--- config.mk ---
export PLATFORM = asap7
export DESIGN_NAME = fb_zoom_sequencer
export DESIGN_NICKNAME = d
export VERILOG_FILES = /design/src/rtl/fb_pkg.sv /design/src/rtl/fb_lat_pipe.sv /design/src/rtl/fb_zoom_sequencer.sv
export SDC_FILE = /design/constraint.sdc
export NUM_CORES = 1
export LEC_CHECK = 0
export BUFFER_PORTS_ARGS = -buffer_cell BUFx2_ASAP7_75t_R
export CAP_MARGIN = 20
export CORE_MARGIN = 2
export CORE_UTILIZATION = 59
export CORNER = TC
export CTS_CLUSTER_SIZE = 16
export DETAILED_ROUTE_END_ITERATION = 10
export PLACE_DENSITY = 0.8
export SYNTH_ARGS = -nofsm -noshare
export SYNTH_HDL_FRONTEND = slang
export SYNTH_SLANG_ARGS = --single-unit
--- constraint.sdc ---
# times in ps, capacitances in fF
create_clock -name clk -period 870 [get_ports clk]
set_clock_uncertainty 20 [all_clocks]
set_input_delay 261 -clock clk [delete_from_list [all_inputs] [get_ports clk]]
set_output_delay 261 -clock clk [all_outputs]
set_load 1 [all_outputs]
--- src/rtl/fb_pkg.sv ---
// fb_pkg: shared definitions for the framebuffer zoom copy sequencer.
//  - fb_state_e : sequencer state encoding (IDLE, CLEAR, RUN, DRAIN, DONE)
//  - ZOOM_1X/2X/4X : zoom_sel encodings (3 behaves as 1x)
//  - zoom_shift() : zoom_sel -> coordinate shift (0, 1 or 2)
//  - FB_IMG_W/FB_IMG_H/FB_AW/FB_DW : default image geometry and bus widths
package fb_pkg;

  localparam int FB_IMG_W = 160;
  localparam int FB_IMG_H = 120;
  localparam int FB_AW    = 19;
  localparam int FB_DW    = 8;

  typedef enum logic [2:0] {
    ST_IDLE  = 3'd0,
    ST_CLEAR = 3'd1,
    ST_RUN   = 3'd2,
    ST_DRAIN = 3'd3,
    ST_DONE  = 3'd4
  } fb_state_e;

  localparam logic [1:0] ZOOM_1X = 2'd0;
  localparam logic [1:0] ZOOM_2X = 2'd1;
  localparam logic [1:0] ZOOM_4X = 2'd2;

  // Map zoom selection to a shift amount; the unused code 3 falls back to 1x.
  function automatic logic [1:0] zoom_shift(input logic [1:0] zoom_sel);
    logic [1:0] s;
    case (zoom_sel)
      ZOOM_2X: s = 2'd1;
      ZOOM_4X: s = 2'd2;
      default: s = 2'd0;
    endcase
    return s;
  endfunction

endpackage

--- src/rtl/fb_lat_pipe.sv ---
// fb_lat_pipe: LAT-stage shift register, async-reset to zero. Carries the
// {issue valid, destination address} pair so it lines up with ROM read data.
// Ports:
//  clk   in   1  clock
//  rst   in   1  asynchronous, active-high reset
//  din   in   W  value entering the first stage
//  dout  out  W  value leaving the last stage (LAT cycles later)
module fb_lat_pipe #(
  parameter int LAT = 1,
  parameter int W   = 20
) (
  input  logic         clk,
  input  logic         rst,
  input  logic [W-1:0] din,
  output logic [W-1:0] dout
);

  logic [W-1:0] stage_q [LAT];
  logic [W-1:0] stage_d [LAT];

  // Next value of every stage: input feeds stage 0, each stage feeds the next.
  always_comb begin
    stage_d[0] = din;
    for (int i = 1; i < LAT; i++) begin
      stage_d[i] = stage_q[i-1];
    end
  end

  // Stage registers.
  always_ff @(posedge clk or posedge rst) begin
    if (rst) begin
      for (int i = 0; i < LAT; i++) begin
        stage_q[i] <= {W{1'b0}};
      end
    end else begin
      for (int i = 0; i < LAT; i++) begin
        stage_q[i] <= stage_d[i];
      end
    end
  end

  assign dout = stage_q[LAT-1];

endmodule

--- src/rtl/fb_zoom_sequencer.sv ---
// fb_zoom_sequencer: copies the source image ROM into the framebuffer RAM with
// a nearest-neighbour zoom of 1x, 2x or 4x. Destination pixels are walked in
// raster order; one ROM address is issued per cycle and the matching RAM write
// happens ROM_LAT cycles later.
// Optional feature macro: FB_CLEAR_EN -- when defined, each accepted start first
// zero-fills framebuffer addresses 0..FB_WORDS-1 (CLEAR state) before copying.
// Ports:
//  clk        in   1   pixel clock
//  reset      in   1   asynchronous, active-high
//  start      in   1   copy request, accepted only in IDLE
//  zoom_sel   in   2   0=1x 1=2x 2=4x 3=1x, sampled on the accepted start
//  busy       out  1   copy in progress
//  done       out  1   one-cycle pulse after the last RAM write
//  rom_addr   out  AW  source pixel address
//  rom_data   in   DW  ROM data, valid ROM_LAT cycles after rom_addr
//  ram_wraddr out  AW  framebuffer write address
//  ram_data   out  DW  framebuffer write data
//  ram_wren   out  1   framebuffer write enable
module fb_zoom_sequencer
  import fb_pkg::*;
#(
  parameter int IMG_W   = FB_IMG_W,
  parameter int IMG_H   = FB_IMG_H,
  parameter int AW      = FB_AW,
  parameter int DW      = FB_DW,
  parameter int ROM_LAT = 1
`ifdef FB_CLEAR_EN
  ,
  parameter int FB_WORDS = 307200
`endif
) (
  input  logic          clk,
  input  logic          reset,
  input  logic          start,
  input  logic [1:0]    zoom_sel,
  output logic          busy,
  output logic          done,
  output logic [AW-1:0] rom_addr,
  input  logic [DW-1:0] rom_data,
  output logic [AW-1:0] ram_wraddr,
  output logic [DW-1:0] ram_data,
  output logic          ram_wren
);

  localparam logic [AW-1:0] ZERO_A     = {AW{1'b0}};
  localparam logic [AW-1:0] ONE_A      = {{(AW-1){1'b0}}, 1'b1};
  localparam logic [AW-1:0] IMG_W_C    = AW'(IMG_W);
  localparam logic [AW-1:0] IMG_H_C    = AW'(IMG_H);
  localparam logic [1:0]    DRAIN_LAST = 2'(ROM_LAT - 1);
`ifdef FB_CLEAR_EN
  localparam logic [AW-1:0] CLR_LAST   = AW'(FB_WORDS - 1);
`endif

  fb_state_e     state_q, state_d;
  logic [1:0]    shift_q, shift_d;
  logic [AW-1:0] dx_q, dx_d;
  logic [AW-1:0] dy_q, dy_d;
  logic [AW-1:0] dst_q, dst_d;
  logic [AW-1:0] rom_addr_q, rom_addr_d;
  logic          issue_q, issue_d;
  logic [1:0]    drain_q, drain_d;
  logic          busy_q, busy_d;
  logic          done_q, done_d;
`ifdef FB_CLEAR_EN
  logic [AW-1:0] clr_addr_q, clr_addr_d;
  logic          clr_wren_q, clr_wren_d;
`endif

  logic [AW-1:0] dst_w_s, dst_h_s;
  logic [AW-1:0] nx_s, ny_s, next_rom_s;
  logic          last_x_s, last_y_s;
  logic [AW:0]   pipe_out_s;
  logic          wr_valid_s;
  logic [AW-1:0] wr_addr_s;

  // Destination geometry and the coordinates/source address of the next pixel.
  // The source address uses only shifts plus a constant multiply by IMG_W.
  always_comb begin
    dst_w_s    = IMG_W_C << shift_q;
    dst_h_s    = IMG_H_C << shift_q;
    last_x_s   = (dx_q == (dst_w_s - ONE_A));
    last_y_s   = (dy_q == (dst_h_s - ONE_A));
    if (last_x_s) begin
      nx_s = ZERO_A;
      ny_s = dy_q + ONE_A;
    end else begin
      nx_s = dx_q + ONE_A;
      ny_s = dy_q;
    end
    next_rom_s = ((ny_s >> shift_q) * IMG_W_C) + (nx_s >> shift_q);
  end

  // Next-state and next-output logic for the sequencer FSM.
  always_comb begin
    state_d    = state_q;
    shift_d    = shift_q;
    dx_d       = dx_q;
    dy_d       = dy_q;
    dst_d      = dst_q;
    rom_addr_d = rom_addr_q;
    issue_d    = 1'b0;
    drain_d    = drain_q;
`ifdef FB_CLEAR_EN
    clr_addr_d = clr_addr_q;
    clr_wren_d = 1'b0;
`endif
    case (state_q)
      ST_IDLE: begin
        if (start) begin
          shift_d = zoom_shift(zoom_sel);
`ifdef FB_CLEAR_EN
          state_d    = ST_CLEAR;
          clr_addr_d = ZERO_A;
          clr_wren_d = 1'b1;
`else
          // First pixel (0,0) is presented on rom_addr in the very next cycle.
          state_d    = ST_RUN;
          dx_d       = ZERO_A;
          dy_d       = ZERO_A;
          dst_d      = ZERO_A;
          rom_addr_d = ZERO_A;
          issue_d    = 1'b1;
`endif
        end else begin
          state_d = ST_IDLE;
        end
      end
`ifdef FB_CLEAR_EN
      ST_CLEAR: begin
        if (clr_addr_q == CLR_LAST) begin
          state_d    = ST_RUN;
          dx_d       = ZERO_A;
          dy_d       = ZERO_A;
          dst_d      = ZERO_A;
          rom_addr_d = ZERO_A;
          issue_d    = 1'b1;
        end else begin
          clr_addr_d = clr_addr_q + ONE_A;
          clr_wren_d = 1'b1;
        end
      end
`endif
      ST_RUN: begin
        if (last_x_s && last_y_s) begin
          state_d = ST_DRAIN;
          drain_d = 2'd0;
        end else begin
          dx_d       = nx_s;
          dy_d       = ny_s;
          dst_d      = dst_q + ONE_A;
          rom_addr_d = next_rom_s;
          issue_d    = 1'b1;
        end
      end
      ST_DRAIN: begin
        // Wait for the last issued pixel to leave the latency pipe.
        if (drain_q == DRAIN_LAST) begin
          state_d = ST_DONE;
        end else begin
          drain_d = drain_q + 2'd1;
        end
      end
      ST_DONE: begin
        state_d = ST_IDLE;
      end
      default: begin
        state_d = ST_IDLE;
      end
    endcase
    busy_d = (state_d == ST_CLEAR) || (state_d == ST_RUN) || (state_d == ST_DRAIN);
    done_d = (state_d == ST_DONE);
  end

  // Sequencer state and registered outputs.
  always_ff @(posedge clk or posedge reset) begin
    if (reset) begin
      state_q    <= ST_IDLE;
      shift_q    <= 2'd0;
      dx_q       <= ZERO_A;
      dy_q       <= ZERO_A;
      dst_q      <= ZERO_A;
      rom_addr_q <= ZERO_A;
      issue_q    <= 1'b0;
      drain_q    <= 2'd0;
      busy_q     <= 1'b0;
      done_q     <= 1'b0;
    end else begin
      state_q    <= state_d;
      shift_q    <= shift_d;
      dx_q       <= dx_d;
      dy_q       <= dy_d;
      dst_q      <= dst_d;
      rom_addr_q <= rom_addr_d;
      issue_q    <= issue_d;
      drain_q    <= drain_d;
      busy_q     <= busy_d;
      done_q     <= done_d;
    end
  end

`ifdef FB_CLEAR_EN
  // Clear-pass write address/enable registers.
  always_ff @(posedge clk or posedge reset) begin
    if (reset) begin
      clr_addr_q <= ZERO_A;
      clr_wren_q <= 1'b0;
    end else begin
      clr_addr_q <= clr_addr_d;
      clr_wren_q <= clr_wren_d;
    end
  end
`endif

  fb_lat_pipe #(
    .LAT (ROM_LAT),
    .W   (AW + 1)
  ) u_lat_pipe (
    .clk  (clk),
    .rst  (reset),
    .din  ({issue_q, dst_q}),
    .dout (pipe_out_s)
  );

  assign wr_valid_s = pipe_out_s[AW];
  assign wr_addr_s  = pipe_out_s[AW-1:0];

  assign busy     = busy_q;
  assign done     = done_q;
  assign rom_addr = rom_addr_q;
  // Data is forced to zero outside image writes so reset and clear show 0.
  assign ram_data = wr_valid_s ? rom_data : {DW{1'b0}};
`ifdef FB_CLEAR_EN
  // Clear writes and image writes never overlap: the first image write lands
  // ROM_LAT cycles after the clear pass ends.
  assign ram_wren   = wr_valid_s | clr_wren_q;
  assign ram_wraddr = clr_wren_q ? clr_addr_q : wr_addr_s;
`else
  assign ram_wren   = wr_valid_s;
  assign ram_wraddr = wr_addr_s;
`endif

endmodule

; ---- Word level (Yosys, flattened, before mapping)
; Cells that the tools add are included.
[totals]
ff_bits = 106
latchBits = 0
mem_bits_rw = 0
mem_bits_ro = 0
in_bits = 13
out_inout_bits = 49
n_memories = 0
[classes]
add_sub_neg = 7
multipliers = 1
n_div = 0
order_cmp = 0
eq_ne = 14
n_shift = 4
n_mux = 23
bitwise_logic = 0
n_reduce_logical = 10
[op_table]
columns = op, count
row1 = one-hot mux 19 bit (2 select lines), 4
row2 = 2-to-1 mux 19 bit, 7
row3 = "adder 19 x 1 -> 19 bit, second input constant", 3
row4 = equality test 19 bit, 2
row5 = >> shifter 19 x 2 -> 19 bit, 2
row6 = "subtractor 19 x 1 -> 19 bit, second input constant", 2
row7 = adder 19 bit, 1
row8 = "multiplier 19 x 3 -> 14 bit, second input constant", 1
row9 = "left shift 7 x 2 -> 19 bit, first input constant", 1
row10 = "left shift 8 x 2 -> 19 bit, first input constant", 1
row11 = "equality test 3 x 2 -> 1 bit, second input constant", 4
row12 = one-hot mux 3 bit (3 select lines), 1
row13 = 2-to-1 mux 8 bit, 1
row14 = "inequality test 2 bit, second input constant", 4
row15 = one-hot mux 2 bit (2 select lines), 2
row16 = 2-to-1 mux 2 bit, 3
row17 = 2-to-1 mux 3 bit, 2
row18 = AND reduction 3 bit, 2
row19 = nonzero test 2 bit, 2
row20 = "equality test 3 x 1 -> 1 bit, second input constant", 1
row21 = "equality test 3 bit, second input constant", 1
row22 = logical NOT 3 bit, 1
row23 = "adder 2 x 1 -> 2 bit, second input constant", 1
row24 = "equality test 2 x 1 -> 1 bit, second input constant", 1
row25 = 7 further kinds, 9

; ---- Longest topological paths before layout
; Gate-level depths: netlist of run 1.
[depth]
depth_word = 9
mapped_depth = 26

; ---- Cells and area by module
; From an unflattened synthesis of run 1, not the netlist that was laid out.
[hier_totals]
hier_cells = 1040
area_unflattened_um2 = 133.480
[by_module_without_submodules]
columns = module, instances, cells_each, area_per_inst_um2, seq_area_each_um2
row1 = fb_zoom_sequencer, 1, 998, 124.324, 31.843
row2 = fb_lat_pipe, 1, 42, 9.156, 7.582

; ---- Worst setup path before layout of run 1
; OpenSTA, ideal clock, no wires.
[synth_path]
kind = register to register
startpoint = register dx_q[10]
endpoint = register rom_addr_q[18], in the netlist rom_addr[18]
setup_time_ps = 21.7
arrival_time_ps = 794.0
setup_slack_ps = 34.3
stages_incl_launch_ff = 23
period_less_slack_ps = 835.7
path_cell_list = DFFASRHQNx1 -> INVx1 -> OR4x1 -> AO32x1 -> BUFx3 -> OR4x1 -> AO32x1 -> OR3x1 -> AO21x1 -> BUFx2 -> XNOR2x2 -> OR2x2 -> FAx1 -> MAJx2 -> AO33x2 -> AO22x2 -> OA211x2 -> OR4x1 -> AO32x1 -> AO21x1 -> XOR2x2 -> AO31x2 -> AO32x1
[synth_between]
elab_chain_cells = 7
elab_cells_between_ends = 13
cone_classes = 2 x add/sub / 1 x mul / 2 x eq/ne / 2 x shift / 4 x mux / 2 x reduce/logical
[synth_rtl]
columns = element, line
row1 = from (decl), fb_zoom_sequencer.sv:56  ; logic [AW-1:0] dx_q, dx_d;
row2 = from (signal assigned), fb_zoom_sequencer.sv:179  ; dx_q <= ZERO_A;
row3 = from (signal assigned), fb_zoom_sequencer.sv:190  ; dx_q <= dx_d;
row4 = equality test 19 bit, fb_zoom_sequencer.sv:81  ; last_x_s = (dx_q == (dst_w_s - ONE_A));
row5 = 2-to-1 mux 19 bit, fb_zoom_sequencer.sv:83  ; if (last_x_s) begin
row6 = >> shifter 19 x 2 -> 19 bit, fb_zoom_sequencer.sv:90  ; next_rom_s = ((ny_s >> shift_q) * IMG_W_C) + (nx_s >> shift_q);
row7 = multiplier 19 x 3 -> 14 bit, fb_zoom_sequencer.sv:90
row8 = adder 19 bit, fb_zoom_sequencer.sv:90
row9 = 2-to-1 mux 19 bit, fb_zoom_sequencer.sv:144  ; if (last_x_s && last_y_s) begin
row10 = one-hot mux 19 bit (2 select lines), fb_zoom_sequencer.sv:107  ; case (state_q)
row11 = to (signal assigned), fb_zoom_sequencer.sv:193  ; rom_addr_q <= rom_addr_d;
row12 = to (decl), fb_zoom_sequencer.sv:59  ; logic [AW-1:0] rom_addr_q, rom_addr_d;
; Several ways; a longest one is shown, not always the timed one. The select of a mux whose other input is x is not followed.
; A chain may end at the register's enable or synchronous reset.

; ---- Worst setup path after layout of run 1
[layout_path]
startpoint = register shift_q[1]
endpoint = register rom_addr_q[18], in the netlist rom_addr[18]
[layout_between]
elab_chain_cells = 9
elab_cells_between_ends = 17
cone_classes = 3 x add/sub / 1 x mul / 3 x eq/ne / 4 x shift / 4 x mux / 2 x reduce/logical
[layout_rtl]
columns = element, line
row1 = from (decl), fb_zoom_sequencer.sv:55  ; logic [1:0] shift_q, shift_d;
row2 = from (signal assigned), fb_zoom_sequencer.sv:189  ; shift_q <= shift_d;
row3 = left shift 8 x 2 -> 19 bit, fb_zoom_sequencer.sv:79  ; dst_w_s = IMG_W_C << shift_q;
row4 = subtractor 19 x 1 -> 19 bit, fb_zoom_sequencer.sv:81
row5 = equality test 19 bit, fb_zoom_sequencer.sv:81
row6 = 2-to-1 mux 19 bit, fb_zoom_sequencer.sv:83
row7 = >> shifter 19 x 2 -> 19 bit, fb_zoom_sequencer.sv:90
row8 = multiplier 19 x 3 -> 14 bit, fb_zoom_sequencer.sv:90
row9 = adder 19 bit, fb_zoom_sequencer.sv:90
row10 = 2-to-1 mux 19 bit, fb_zoom_sequencer.sv:144
row11 = one-hot mux 19 bit (2 select lines), fb_zoom_sequencer.sv:107
; Several ways; a longest one is shown, not always the timed one. The select of a mux whose other input is x is not followed.

==> reports/results.md, run 1 <==
### GRT
* largest net degree at the start of global routing: 76
* first-pass GRT wire length: 4.268 mm
* number of global-route vias before repair: 8692
* GRT Util Overall: 8.693%
* global route total overflow: 0

### Job
* count of maximum capacitance violations: 0

### Pwr
* maximum ir drop on the vdd rail: 0.002292 V
* PwrDens: 5025 nW/um^2
* leakage power summed over all cells: 115.8 nW
* power consumption: 0.0007262 W

### Synthesis
* yosys warns: 1
* Syn Area/Cell: 0.1262 um^2
* post-synthesis compound-gate area fraction: 30.11%
* part of the Yosys area used for sequential elements: 29.91%
* post-synthesis share of cell area spent on xor and xnor gates: 7.202%
* register bit total from synthesis: 104
* simple-gate area share of the yosys netlist: 22.61%
* cell count after synthesis: 1044
* largest family of logic cells by synthesized area: compound AO/OA/AOI/OAI gates
* Synth Cell Area: 131.8 um^2
* most instantiated flip-flop cell in the synthesis netlist: DFFASRHQNx1
* async set or reset register ratio after synthesis: 100.0%
* Distinct cells, synth: 44
* post-synthesis share of cell area spent on full adders, half adders and majority gates: 1.671%

### CTS
* CTS clk-pin slew, worst paths: 35 ps
* clock latency on the worst-skew pair: 71 ps
* clock sink count: 104
* Resized cells post-CTS: 0
* total clock buffers created by CTS: 9
* clock tree from TritonCTS: built
* clock tree root buffer cell: BUFx4
* maximum number of buffers from clock root to sink: 2
* H-tree lvl count: 3

### Placed design
* I/O Buffers: 61
* cell count after placement: 1275
* Final Wtd Congestion: 0.5968
* Detail Placement HPWL: 1.942 mm
* instance area at placement: 141.1 um^2

### Setup path
* cell at the slowest stage of the critical path: DFFASRHQNx1
* Largest stage delay, worst path: 80 ps
* critical path launch point type: register
* number of cells on the worst reg-to-reg path: 20
* cell mode on critical path: AO32x1
* kind of critical path: reg -> reg
* crit-path leading delay family: compound AO/OA/AOI/OAI gates
* Crit path buffers/inverters: 1
* Crit Path Max Fanout: 8
* instance count on the critical path: 20
* crit path DAT: 882 ps
* ordered cell list for the critical path: BUFx6f, OR4x1, AO32x1, OR5x1, XNOR2x2, AOI221x1, AO21x1, XNOR2x2, OR2x2, FAx1, MAJx2, AO33x2, AO22x2, OA211x2, OR4x1, AO32x1, AO21x1, XOR2x2, AO31x2, AO32x1
* Required @ worst endpoint: 903 ps
* Crit. End Element: register

### Drt
* Final Routed Wirelength: 2.660 mm
* first-pass iteration count of the detailed router: 4
* total vias in the final route: 9973
* Antenna Violating Nets Remaining: 0
* via/cell ratio: 7.701
* violation count after the first detailed-route iteration: 255
* post-route DRC violation count: 0
* WL per Instance: 2.054 um

### STA
* fin crit share: 97.57%
* peak clock frequency supported by timing: 1178 MHz
* Final setup viols: 0
* unrepaired setup endpoints after global routing: false
* number of failing hold endpoints at the final stage: 0
* setup tns final: 0 ps
* slew at the pin with the worst max-slew slack: 185.7 ps
* time the final worst path needs with I/O delays and setup: 848.8 ps
* relative slew slack: 41.96%
* Worst Hold Slack: 25.16 ps
* number of max-slew violations in the final report: 0

### Die
* overall die height: 18.95 um
* starting utilization of the core area: 60.87%
* die area: 358.9 um^2
* CORE AREA: 216.5 um^2
* standard-cell rows: 54
* die boundary width: 18.95 um
* io pins: 62

### Cells and area
* antenna diode count: 0
* Area growth, synth to finish: 9.658%
* number of standard cells in the final layout excluding fillers: 1295
* proportion of layout cells with a drive suffix above 1: 31.34%
* final instance area: 144.5 um^2
* Final Net Count: 1200

### Run status
* status: finished clean

### Min path
* path type of the worst min-delay path: reg -> reg
* Min-Delay Path Depth: 1

[worst paths after layout]
check                                 from  slack [ps]             endpoint
worst max-delay path            shift_q[1]          21         rom_addr[18]
worst min-delay path               issue_q          25  u_lat_pipe.dout[19]
worst max register to register  shift_q[1]          21         rom_addr[18]
worst min register to register     issue_q          25  u_lat_pipe.dout[19]
max in group asynchronous            reset         533   u_lat_pipe.dout[1]
min in group asynchronous            reset         173           state_q[0]
[worst register-to-register path, stage delays in order (launching register included)]
cell and delay [ps]:
DFFASRHQNx1 80, BUFx6f 31, OR4x1 45, AO32x1 51, OR5x1 60, XNOR2x2 40
AOI221x1 35, AO21x1 37, XNOR2x2 33, OR2x2 21, FAx1 27, MAJx2 36
AO33x2 46, AO22x2 39, OA211x2 34, OR4x1 49, AO32x1 35, AO21x1 29
XOR2x2 36, AO31x2 23, AO32x1 23
[synth_stat cells (all sizes together) (5+ instances only)]
| library cell | instances | area share (%) |
|---|---|---|
| FA | 5 | 0.77 |
| AND4 | 17 | 1.3 |
| OA211 | 11 | 0.97 |
| DFFASRHQN | 104 | 30 |
| AO221 | 14 | 1.5 |
| AND5 | 5 | 0.44 |
| OR5 | 8 | 0.71 |
| AO22 | 26 | 2.6 |
| AO32 | 18 | 1.6 |
| OAI22 | 9 | 1.0 |
| XNOR2 | 53 | 6.5 |
| NAND2 | 40 | 2.7 |
| INV | 115 | 3.8 |
| OR4 | 17 | 1.3 |
| BUF | 78 | 4.6 |
| MAJ | 9 | 0.90 |
| AND2 | 59 | 3.9 |
| XOR2 | 6 | 0.73 |
| AO21 | 118 | 7.9 |
| OR3 | 65 | 4.3 |
| AO31 | 5 | 0.89 |
| OR2 | 39 | 2.6 |
| AND3 | 29 | 1.9 |
| AOI21 | 20 | 1.8 |
| OA21 | 57 | 4.4 |
| AOI221 | 5 | 0.77 |
| NOR2 | 37 | 2.5 |
| OAI21 | 48 | 4.2 |
[what timing repair did]
action,4_1_cts,5_1_grt
setup endpoints to repair,0,1
setup buffers,0,2
hold buffers,0,0
[power breakdown]
part | internal (W) | switching (W)
Clock | 0.0000253 | 0.0000552
Combinational | 0.000240 | 0.000234
Sequential | 0.000151 | 0.0000212
Total | 0.000416 | 0.000310
[area by class of cell]
class                   instances  area, um^2
inverters                     115       5.074
well taps                     108       3.149
fillers                      1182       72.00
clock inverters                 6       1.516
flip-flops and latches        104       39.42
multi-input cells             746       81.20
tie cells                     104       4.549
clock buffers                  10      0.9914
repair buffers                102       8.617
[registers in the layout, indices dropped and copies added (netlist names), 2 cells and up]
name / cells
u_lat_pipe.dout: 20
dst_q: 19
dx_q: 19
dy_q: 19
rom_addr: 19
drain_q: 2
shift_q: 2
state_q: 2
[per-stage QoR]
stage	worst slack (ps)	utilization, %
floorplan	34.31	-
global placement	18.55	65.16
detailed placement	11.65	65.16
CTS	7.988	66.32
global route	0.6394	66.75
finish	21.15	66.75
[cell families (layout without fill, tap and decap cells)]
family | after synthesis | count (layout)
fa+ha+maj | 14 | 14
other cells | 1 | 104
xor+xnor | 59 | 59
compound gates | 349 | 349
buf+inv | 193 | 233
simple gates | 324 | 324
flops | 104 | 104
[cells in the final DEF, fill, tap and decap left out, types with 3 or more instances in the layout]
cell and n:
OR4x1 17, TIEHIx1 104, AND3x1 29, NAND2x1 40
NAND3x1 4, AOI22x1 4, AO221x1 14, OR2x2 39
AO31x2 5, AO21x1 115, XOR2x2 6, OA211x2 11
AOI211x1 4, XNOR2x2 51, BUFx2 62, BUFx3 37
DFFASRHQNx1 104, AND4x1 17, FAx1 5, OA21x2 57
AND2x2 59, OA31x2 3, NOR3x1 4, OR5x1 8
BUFx4 9, AOI221x1 5, MAJx2 9, AO211x2 3
INVx1 113, AND5x1 5, AO21x2 3, OAI21x1 48
AO32x1 18, OR3x1 65, OAI22x1 9, AOI21x1 20
NOR2x1 37, AO22x1 24
[per-layer routing]
| metal | GRT usage, % | vias to the layer above | routed length [um] |
|---|---|---|---|
| M3 | 17.81 | 628 | 1344 |
| M4 | 1.770 | 35 | 266 |
| M6 | 0 | 0 | 0 |
| M7 | 0 | - | 0 |
| M2 | 21.44 | 5496 | 1021 |
| M5 | 1.102 | 0 | 27 |
| M1 | - | 3814 | - |
(Power assumes the default switching activity.)
==> run 2, diff against run 1 <==
--- a/config.mk
+++ b/config.mk
@@ -5,6 +5,7 @@
 export SDC_FILE = /design/constraint.sdc
 export NUM_CORES = 1
 export LEC_CHECK = 0
+export ABC_CLOCK_PERIOD_IN_PS = 870
 export BUFFER_PORTS_ARGS = -buffer_cell BUFx2_ASAP7_75t_R
 export CAP_MARGIN = 20
 export CORE_MARGIN = 2
@@ -13,6 +14,9 @@
 export CTS_CLUSTER_SIZE = 16
 export DETAILED_ROUTE_END_ITERATION = 10
 export PLACE_DENSITY = 0.8
+export SKIP_CTS_REPAIR_TIMING = 1
 export SYNTH_ARGS = -nofsm -noshare
 export SYNTH_HDL_FRONTEND = slang
+export SYNTH_HIERARCHICAL = 1
+export SYNTH_MINIMUM_KEEP_SIZE = 0
 export SYNTH_SLANG_ARGS = --single-unit
==> run 2 against run 1 <==
Compared with the run above: synthesized cell count is 0.38% lower; power is 18% lower; routed wire length is 3.5% higher; setup slack worse by 3.7 ps; flip-flop and latch count stayed put; first-iteration DRC count is 24% higher; via count is 2.4% higher; register-to-register slack worse by 4 ps; critical endpoint is now rom_addr[17].
==> reports/results.md, run 2 <==
### Run status
* status: finished clean

### CTS
* CTS clk-pin slew, worst paths: 41 ps
* maximum number of buffers from clock root to sink: 2
* clock tree root buffer cell: BUFx4
* total clock buffers created by CTS: 9
* H-tree lvl count: 3
* clock sink count: 104
* clock tree from TritonCTS: built
* clock latency on the worst-skew pair: 74 ps

### Synthesis
* most instantiated library cell after synthesis: DFFASRHQNx1
* Synth Cell Area: 133.5 um^2
* async set or reset register ratio after synthesis: 100.0%
* Syn Area/Cell: 0.1283 um^2
* register bit total from synthesis: 104
* largest area contributor in the netlist: DFFASRHQNx1
* area share of the leading cell type in the synthesized netlist: 29.54%
* most instantiated cells after synthesis: DFFASRHQNx1, INVx1, AO21x1, AND2x2, BUFx2
* yosys warns: 33
* most instantiated flip-flop cell in the synthesis netlist: DFFASRHQNx1
* part of the Yosys area used for sequential elements: 29.54%
* cell count after synthesis: 1040
* largest cells by area after synthesis: DFFASRHQNx1, AO21x1, XNOR2x2
* Distinct cells, synth: 47

### Setup path
* kind of critical path: reg -> reg
* Required @ worst endpoint: 904 ps
* Crit. End Element: register
* crit path DAT: 887 ps
* critical path launch point type: register
* Crit Path Max Fanout: 5

### GRT
* largest net degree at the start of global routing: 64
* global route total overflow: 0
* GRT Util Overall: 8.881%
* number of global-route vias before repair: 8896
* first-pass GRT wire length: 4.363 mm

### Min path
* path type of the worst min-delay path: reg -> reg

### Die
* standard-cell rows: 55
* starting utilization of the core area: 60.09%
* CORE AREA: 222.1 um^2
* die boundary width: 19.04 um
* overall die height: 19.04 um
* io pins: 62
* die area: 362.6 um^2

### Cells and area
* proportion of layout cells with a drive suffix above 1: 35.30%
* final instance area: 148.5 um^2
* post-layout utilization of the core: 66.83%
* Final Net Count: 1217
* Area growth, synth to finish: 11.22%
* number of fillers in the final layout: 1173
* number of flip-flops under the largest register name: 20
* antenna diode count: 0
* leading cell types in the layout, fill and taps excluded: DFFASRHQNx1, TIEHIx1, INVx1

### Drt
* violation count after the first detailed-route iteration: 317
* Final Routed Wirelength: 2.753 mm
* Antenna Violating Nets Remaining: 0
* post-route DRC violation count: 0
* first-pass iteration count of the detailed router: 4
* total vias in the final route: 10212
* via/cell ratio: 7.772
* WL per Instance: 2.095 um

### Placed design
* Detail Placement HPWL: 2.028 mm
* I/O Buffers: 61
* instance area at placement: 144.0 um^2
* Final Wtd Congestion: 0.5906

### STA
* slew at the pin with the worst max-slew slack: 201.5 ps
* setup tns final: 0 ps
* number of max-slew violations in the final report: 0
* number of failing hold endpoints at the final stage: 0
* Final setup viols: 0
* fin crit share: 98.00%
* peak clock frequency supported by timing: 1173 MHz
* time the final worst path needs with I/O delays and setup: 852.6 ps
* relative slew slack: 37.02%

### Pwr
* cell-internal power: 0.0003517 W
* net switching power figure: 0.0002472 W
* leakage power summed over all cells: 117.1 nW
* sequential power share: 28.5%
* proportion of power drawn by combinational gates: 56.3%
* PwrDens: 4035 nW/um^2
* fraction of power consumed by the clock network: 15.2%
* switch share: 41.27%
* maximum ir drop on the vdd rail: 0.001798 V

### Job
* count of maximum capacitance violations: 0

run 2: cell types whose count changed after synthesis, moves of 5 or more:
cell and delta:
OA31x2 +5, OA211x2 +9, OR2x2 -8, BUFx2 -5, INVx1 -18, OAI21x1 -17
OA21x2 -13, AO21x1 -21, OR3x1 -8, AND2x2 +10, OR4x1 +8, INVx3 +21
NAND2x1 +11
run 2: routing by layer:
metal | GRT usage (%) | vias to the layer above | share of wire, % | wire length, um
M7 | 0 | - | 0 | 0
M6 | 0 | 0 | 0 | 0
M5 | 1.660 | 2 | 2.3 | 62
M4 | 2.031 | 66 | 11 | 297
M3 | 18.46 | 707 | 51 | 1409
M2 | 20.86 | 5588 | 36 | 983
M1 | - | 3849 | - | -
run 2: power groups by stage:
stage               Sequential, W  Clock [W]  Combinational, W
finish                   0.000171  0.0000912          0.000337
CTS                      0.000171  0.0000923          0.000335
floorplan                0.000172          0          0.000285
global placement         0.000174          0          0.000331
detailed placement       0.000175          0          0.000334
global route             0.000172  0.0000959          0.000353
run 2: worst max-delay path, cell delays in order (launching register included):
cell and delay [ps]:
DFFASRHQNx1 82, XOR2x2 48, NAND3x1 20, AO22x2 39, OR5x1 54, XNOR2x2 33
AO21x1 23, OR2x2 25, XNOR2x2 38, OR3x1 40, FAx1 47, OAI21x1 27
AO21x2 35, NAND2x1 13, XNOR2x2 39, FAx1 29, INVx1 13, OA31x2 29
OA31x2 27, MAJx2 27, MAJx2 29, MAJx2 30, MAJx2 28, XNOR2x1 12
AO22x2 22
run 2: worst paths after layout:
| kind | startpoint | end | slack [ps] | cells past startpoint |
|---|---|---|---|---|
| max in group asynchronous | reset | dy_q[10] | 487 | 3 |
| min in group asynchronous | reset | u_lat_pipe/dout[19] | 173 | 2 |
| max | shift_q[1] | rom_addr[17] | 17 | 24 |
| max reg2reg | shift_q[1] | rom_addr[17] | 17 | 24 |
| min | issue_q | u_lat_pipe/dout[19] | 19 | 1 |
| min reg2reg | issue_q | u_lat_pipe/dout[19] | 19 | 1 |
run 2: cell type report:
cell class	instances	area [um^2]	share of cell area [%]
timing repair buffer	118	9.535	6.423
tie	104	4.549	3.064
inverter	118	5.817	3.919
tap	110	3.208	2.161
clock inverter	7	2.260	1.522
multi-input combinational	744	82.74	55.74
sequential	104	39.42	26.56
clock buffer	9	0.9185	0.6187
run 2: kinds of logic (layout without fill, tap and decap cells):
family / Yosys count / count (layout) / share of synthesized area [%]
and+or+nand+nor: 340 / 340 / 23.60
AOI/OAI and AO/OA: 323 / 323 / 28.51
buffers and inverters: 190 / 252 / 8.564
DFF: 104 / 104 / 29.54
xor gates and xnor gates: 65 / 65 / 7.875
adders and majority gates: 16 / 16 / 1.846
other: 2 / 104 / 0.06554
run 2: metrics by stage:
stage | setup slack (ps) | hold WS (ps) | std cells | power (W)
after floorplan | 0.03508 | 26.63 | 1142 | 0.0004563
after global placement | 22.28 | 27.02 | 1285 | 0.0005049
after detailed placement | 11.48 | 29.19 | 1285 | 0.0005088
after CTS | 4.497 | 21.93 | 1301 | 0.0005975
after global routing | -2.116 | 22.63 | 1314 | 0.0006213
final | 17.42 | 19.21 | 1314 | 0.0005990
==> run 3, diff against run 2 <==
--- a/config.mk
+++ b/config.mk
@@ -5,6 +5,7 @@
 export SDC_FILE = /design/constraint.sdc
 export NUM_CORES = 1
 export LEC_CHECK = 0
+export ABC_AREA = 1
 export ABC_CLOCK_PERIOD_IN_PS = 870
 export BUFFER_PORTS_ARGS = -buffer_cell BUFx2_ASAP7_75t_R
 export CAP_MARGIN = 20
@@ -13,7 +14,7 @@
 export CORNER = TC
 export CTS_CLUSTER_SIZE = 16
 export DETAILED_ROUTE_END_ITERATION = 10
-export PLACE_DENSITY = 0.8
+export PLACE_DENSITY = 0.79
 export SKIP_CTS_REPAIR_TIMING = 1
 export SYNTH_ARGS = -nofsm -noshare
 export SYNTH_HDL_FRONTEND = slang
==> run 3 against run 2 <==
Compared with the run above: power shrank 70%; setup slack gained 21 ps; die area grew 6.4%; global-route usage is essentially flat; register-to-register slack gained 21 ps.
==> reports/results.md, run 3 <==
### Pwr
* power consumption: 0.0001800 W
* PwrDens: 1149 nW/um^2
* maximum ir drop on the vdd rail: 0.0008670 V
* leakage power summed over all cells: 143.3 nW

### CTS
* clock sink count: 104
* H-tree lvl count: 3
* clock latency on the worst-skew pair: 74 ps
* maximum number of buffers from clock root to sink: 2
* clock tree from TritonCTS: built
* CTS clk-pin slew, worst paths: 40 ps
* clock tree root buffer cell: BUFx4
* total clock buffers created by CTS: 9

### Cells and area
* number of flip-flops under the largest register name: 20
* antenna diode count: 0
* Final Net Count: 1355
* leading cell types in the layout, fill and taps excluded: INVx1, NAND2x1, NOR2x1
* proportion of layout cells with a drive suffix above 1: 17.96%
* Area growth, synth to finish: 8.557%
* number of fillers in the final layout: 1307
* post-layout utilization of the core: 65.45%
* most frequent standard cell in the layout excluding fill and tap cells: INVx1

### STA
* slew at the pin with the worst max-slew slack: 182.6 ps
* fin crit share: 95.58%
* setup ws final: 38.49 ps
* Worst Hold Slack: 23.26 ps
* unrepaired setup endpoints after global routing: false
* number of max-slew violations in the final report: 0
* number of failing hold endpoints at the final stage: 0
* Final setup viols: 0
* setup tns final: 0 ps
* relative slew slack: 42.94%
* time the final worst path needs with I/O delays and setup: 831.5 ps
* peak clock frequency supported by timing: 1203 MHz

### GRT
* largest net degree at the start of global routing: 46
* number of global-route vias before repair: 9281
* first-pass GRT wire length: 4.629 mm
* GRT Util Overall: 8.866%
* global route total overflow: 0

### Setup path
* critical path launch point type: register
* crit path DAT: 865 ps
* cell mode on critical path: OAI21x1
* Crit path buffers/inverters: 5
* Crit Path Max Fanout: 30
* Required @ worst endpoint: 903 ps
* crit-path leading delay family: simple AND/OR/NAND/NOR gates
* kind of critical path: reg -> reg
* cell at the slowest stage of the critical path: BUFx4
* Largest stage delay, worst path: 69 ps
* Crit. End Element: register

### Synthesis
* most instantiated flip-flop cell in the synthesis netlist: DFFASRHQNx1
* Syn Area/Cell: 0.1211 um^2
* Synth Cell Area: 144.3 um^2
* register bit total from synthesis: 104
* most instantiated library cell after synthesis: INVx1
* yosys warns: 33
* area share of the leading cell type in the synthesized netlist: 27.32%
* most instantiated cells after synthesis: INVx1, NAND2x1, NOR2x1, OAI21x1, AOI21x1
* cell count after synthesis: 1192
* async set or reset register ratio after synthesis: 100.0%
* Distinct cells, synth: 43
* part of the Yosys area used for sequential elements: 27.32%
* largest area contributor in the netlist: DFFASRHQNx1
* largest cells by area after synthesis: DFFASRHQNx1, NAND2x1, OAI21x1

### Drt
* Antenna Violating Nets Remaining: 0
* post-route DRC violation count: 0
* WL per Instance: 1.937 um
* via/cell ratio: 7.258
* Final Routed Wirelength: 2.820 mm
* total vias in the final route: 10568
* first-pass iteration count of the detailed router: 4
* violation count after the first detailed-route iteration: 182

### Min path
* path type of the worst min-delay path: reg -> reg

### Placed design
* I/O Buffers: 61
* Final Wtd Congestion: 0.6198
* Post-Place Setup Slack: 37.52 ps
* Detail Placement HPWL: 2.300 mm

### Die
* overall die height: 19.64 um
* CORE AREA: 239.3 um^2
* starting utilization of the core area: 60.29%
* die area: 385.7 um^2
* io pins: 62
* standard-cell rows: 57
* die boundary width: 19.64 um

### Job
* count of maximum capacitance violations: 0

### Run status
* status: finished clean

==> run 3: cell count changes after synthesis, moves of 25 or more <==
cell     before  now
INVx1        96  168
NAND2x1      51  155
OAI21x1      31  113
XNOR2x2      51    4
AOI21x1      23  111
OA21x2       44    8
OR2x2        31    4
OR3x1        57   18
NOR2x1       34  124
NAND3x1       4   34
XOR2x2        8   33
AO21x1       95   46
==> run 3: cell families after synthesis <==
logic type	count (synthesis)	synth area share (%)
AND/OR/NAND/NOR	444	30.07
buffers and inverters	244	9.244
AO/OA/AOI/OAI	353	28.19
XOR/XNOR	38	4.233
adder cells (fa/ha/maj)	7	0.8891
flip-flops	104	27.32
other	2	0.06062
==> run 3: path summary, 6_finish.rpt <==
| check | from | end | slack [ps] | cells past startpoint |
|---|---|---|---|---|
| max reg2reg | shift_q[1] | rom_addr[17] | 38 | 26 |
| min reg2reg | dst_q[16] | u_lat_pipe/dout[16] | 23 | 1 |
| max in group asynchronous | reset | dy_q[7] | 469 | 3 |
| min in group asynchronous | reset | u_lat_pipe/dout[19] | 172 | 2 |
| min | dst_q[16] | u_lat_pipe/dout[16] | 23 | 1 |
| max | shift_q[1] | rom_addr[17] | 38 | 26 |
==> run 3: area by class of cell <==
| type | instances | area [um^2] | area share, % |
|---|---|---|---|
| multi-input cells | 842 | 91.46 | 58.38 |
| flip-flops and latches | 104 | 39.42 | 25.17 |
| inverters | 198 | 9.521 | 6.077 |
| repair buffers | 78 | 6.124 | 3.909 |
| tie cells | 104 | 4.549 | 2.904 |
| well taps | 114 | 3.324 | 2.122 |
| clock inverters | 7 | 1.341 | 0.8562 |
| clock buffers | 9 | 0.9185 | 0.5863 |
==> run 3: where the power goes <==
| group | switching, W | total [W] | leakage, nW | internal [W] |
|---|---|---|---|---|
| Combinational | 0.00000672 | 0.00000863 | 124 | 0.00000179 |
| Clock | 0.0000574 | 0.0000836 | 2.38 | 0.0000262 |
| Sequential | 0 | 0.0000878 | 16.6 | 0.0000878 |
| Total | 0.0000641 | 0.000180 | 143 | 0.000116 |
==> run 3: layer usage <==
| layer | routed length (um) | global-route usage, % |
|---|---|---|
| M2 | 1113 | 22.01 |
| M3 | 1418 | 17.90 |
| M4 | 252 | 1.921 |
| M5 | 36 | 1.095 |
| M6 | 0 | 0 |
| M7 | 0 | 0 |
==> run 3: per-stage QoR <==
step	instances	instance area [um^2]
after detailed placement	1438	154.2
final	1456	156.7
after CTS	1454	156.4
after floorplan	1294	148.8
after global placement	1438	154.2
after global routing	1456	156.7
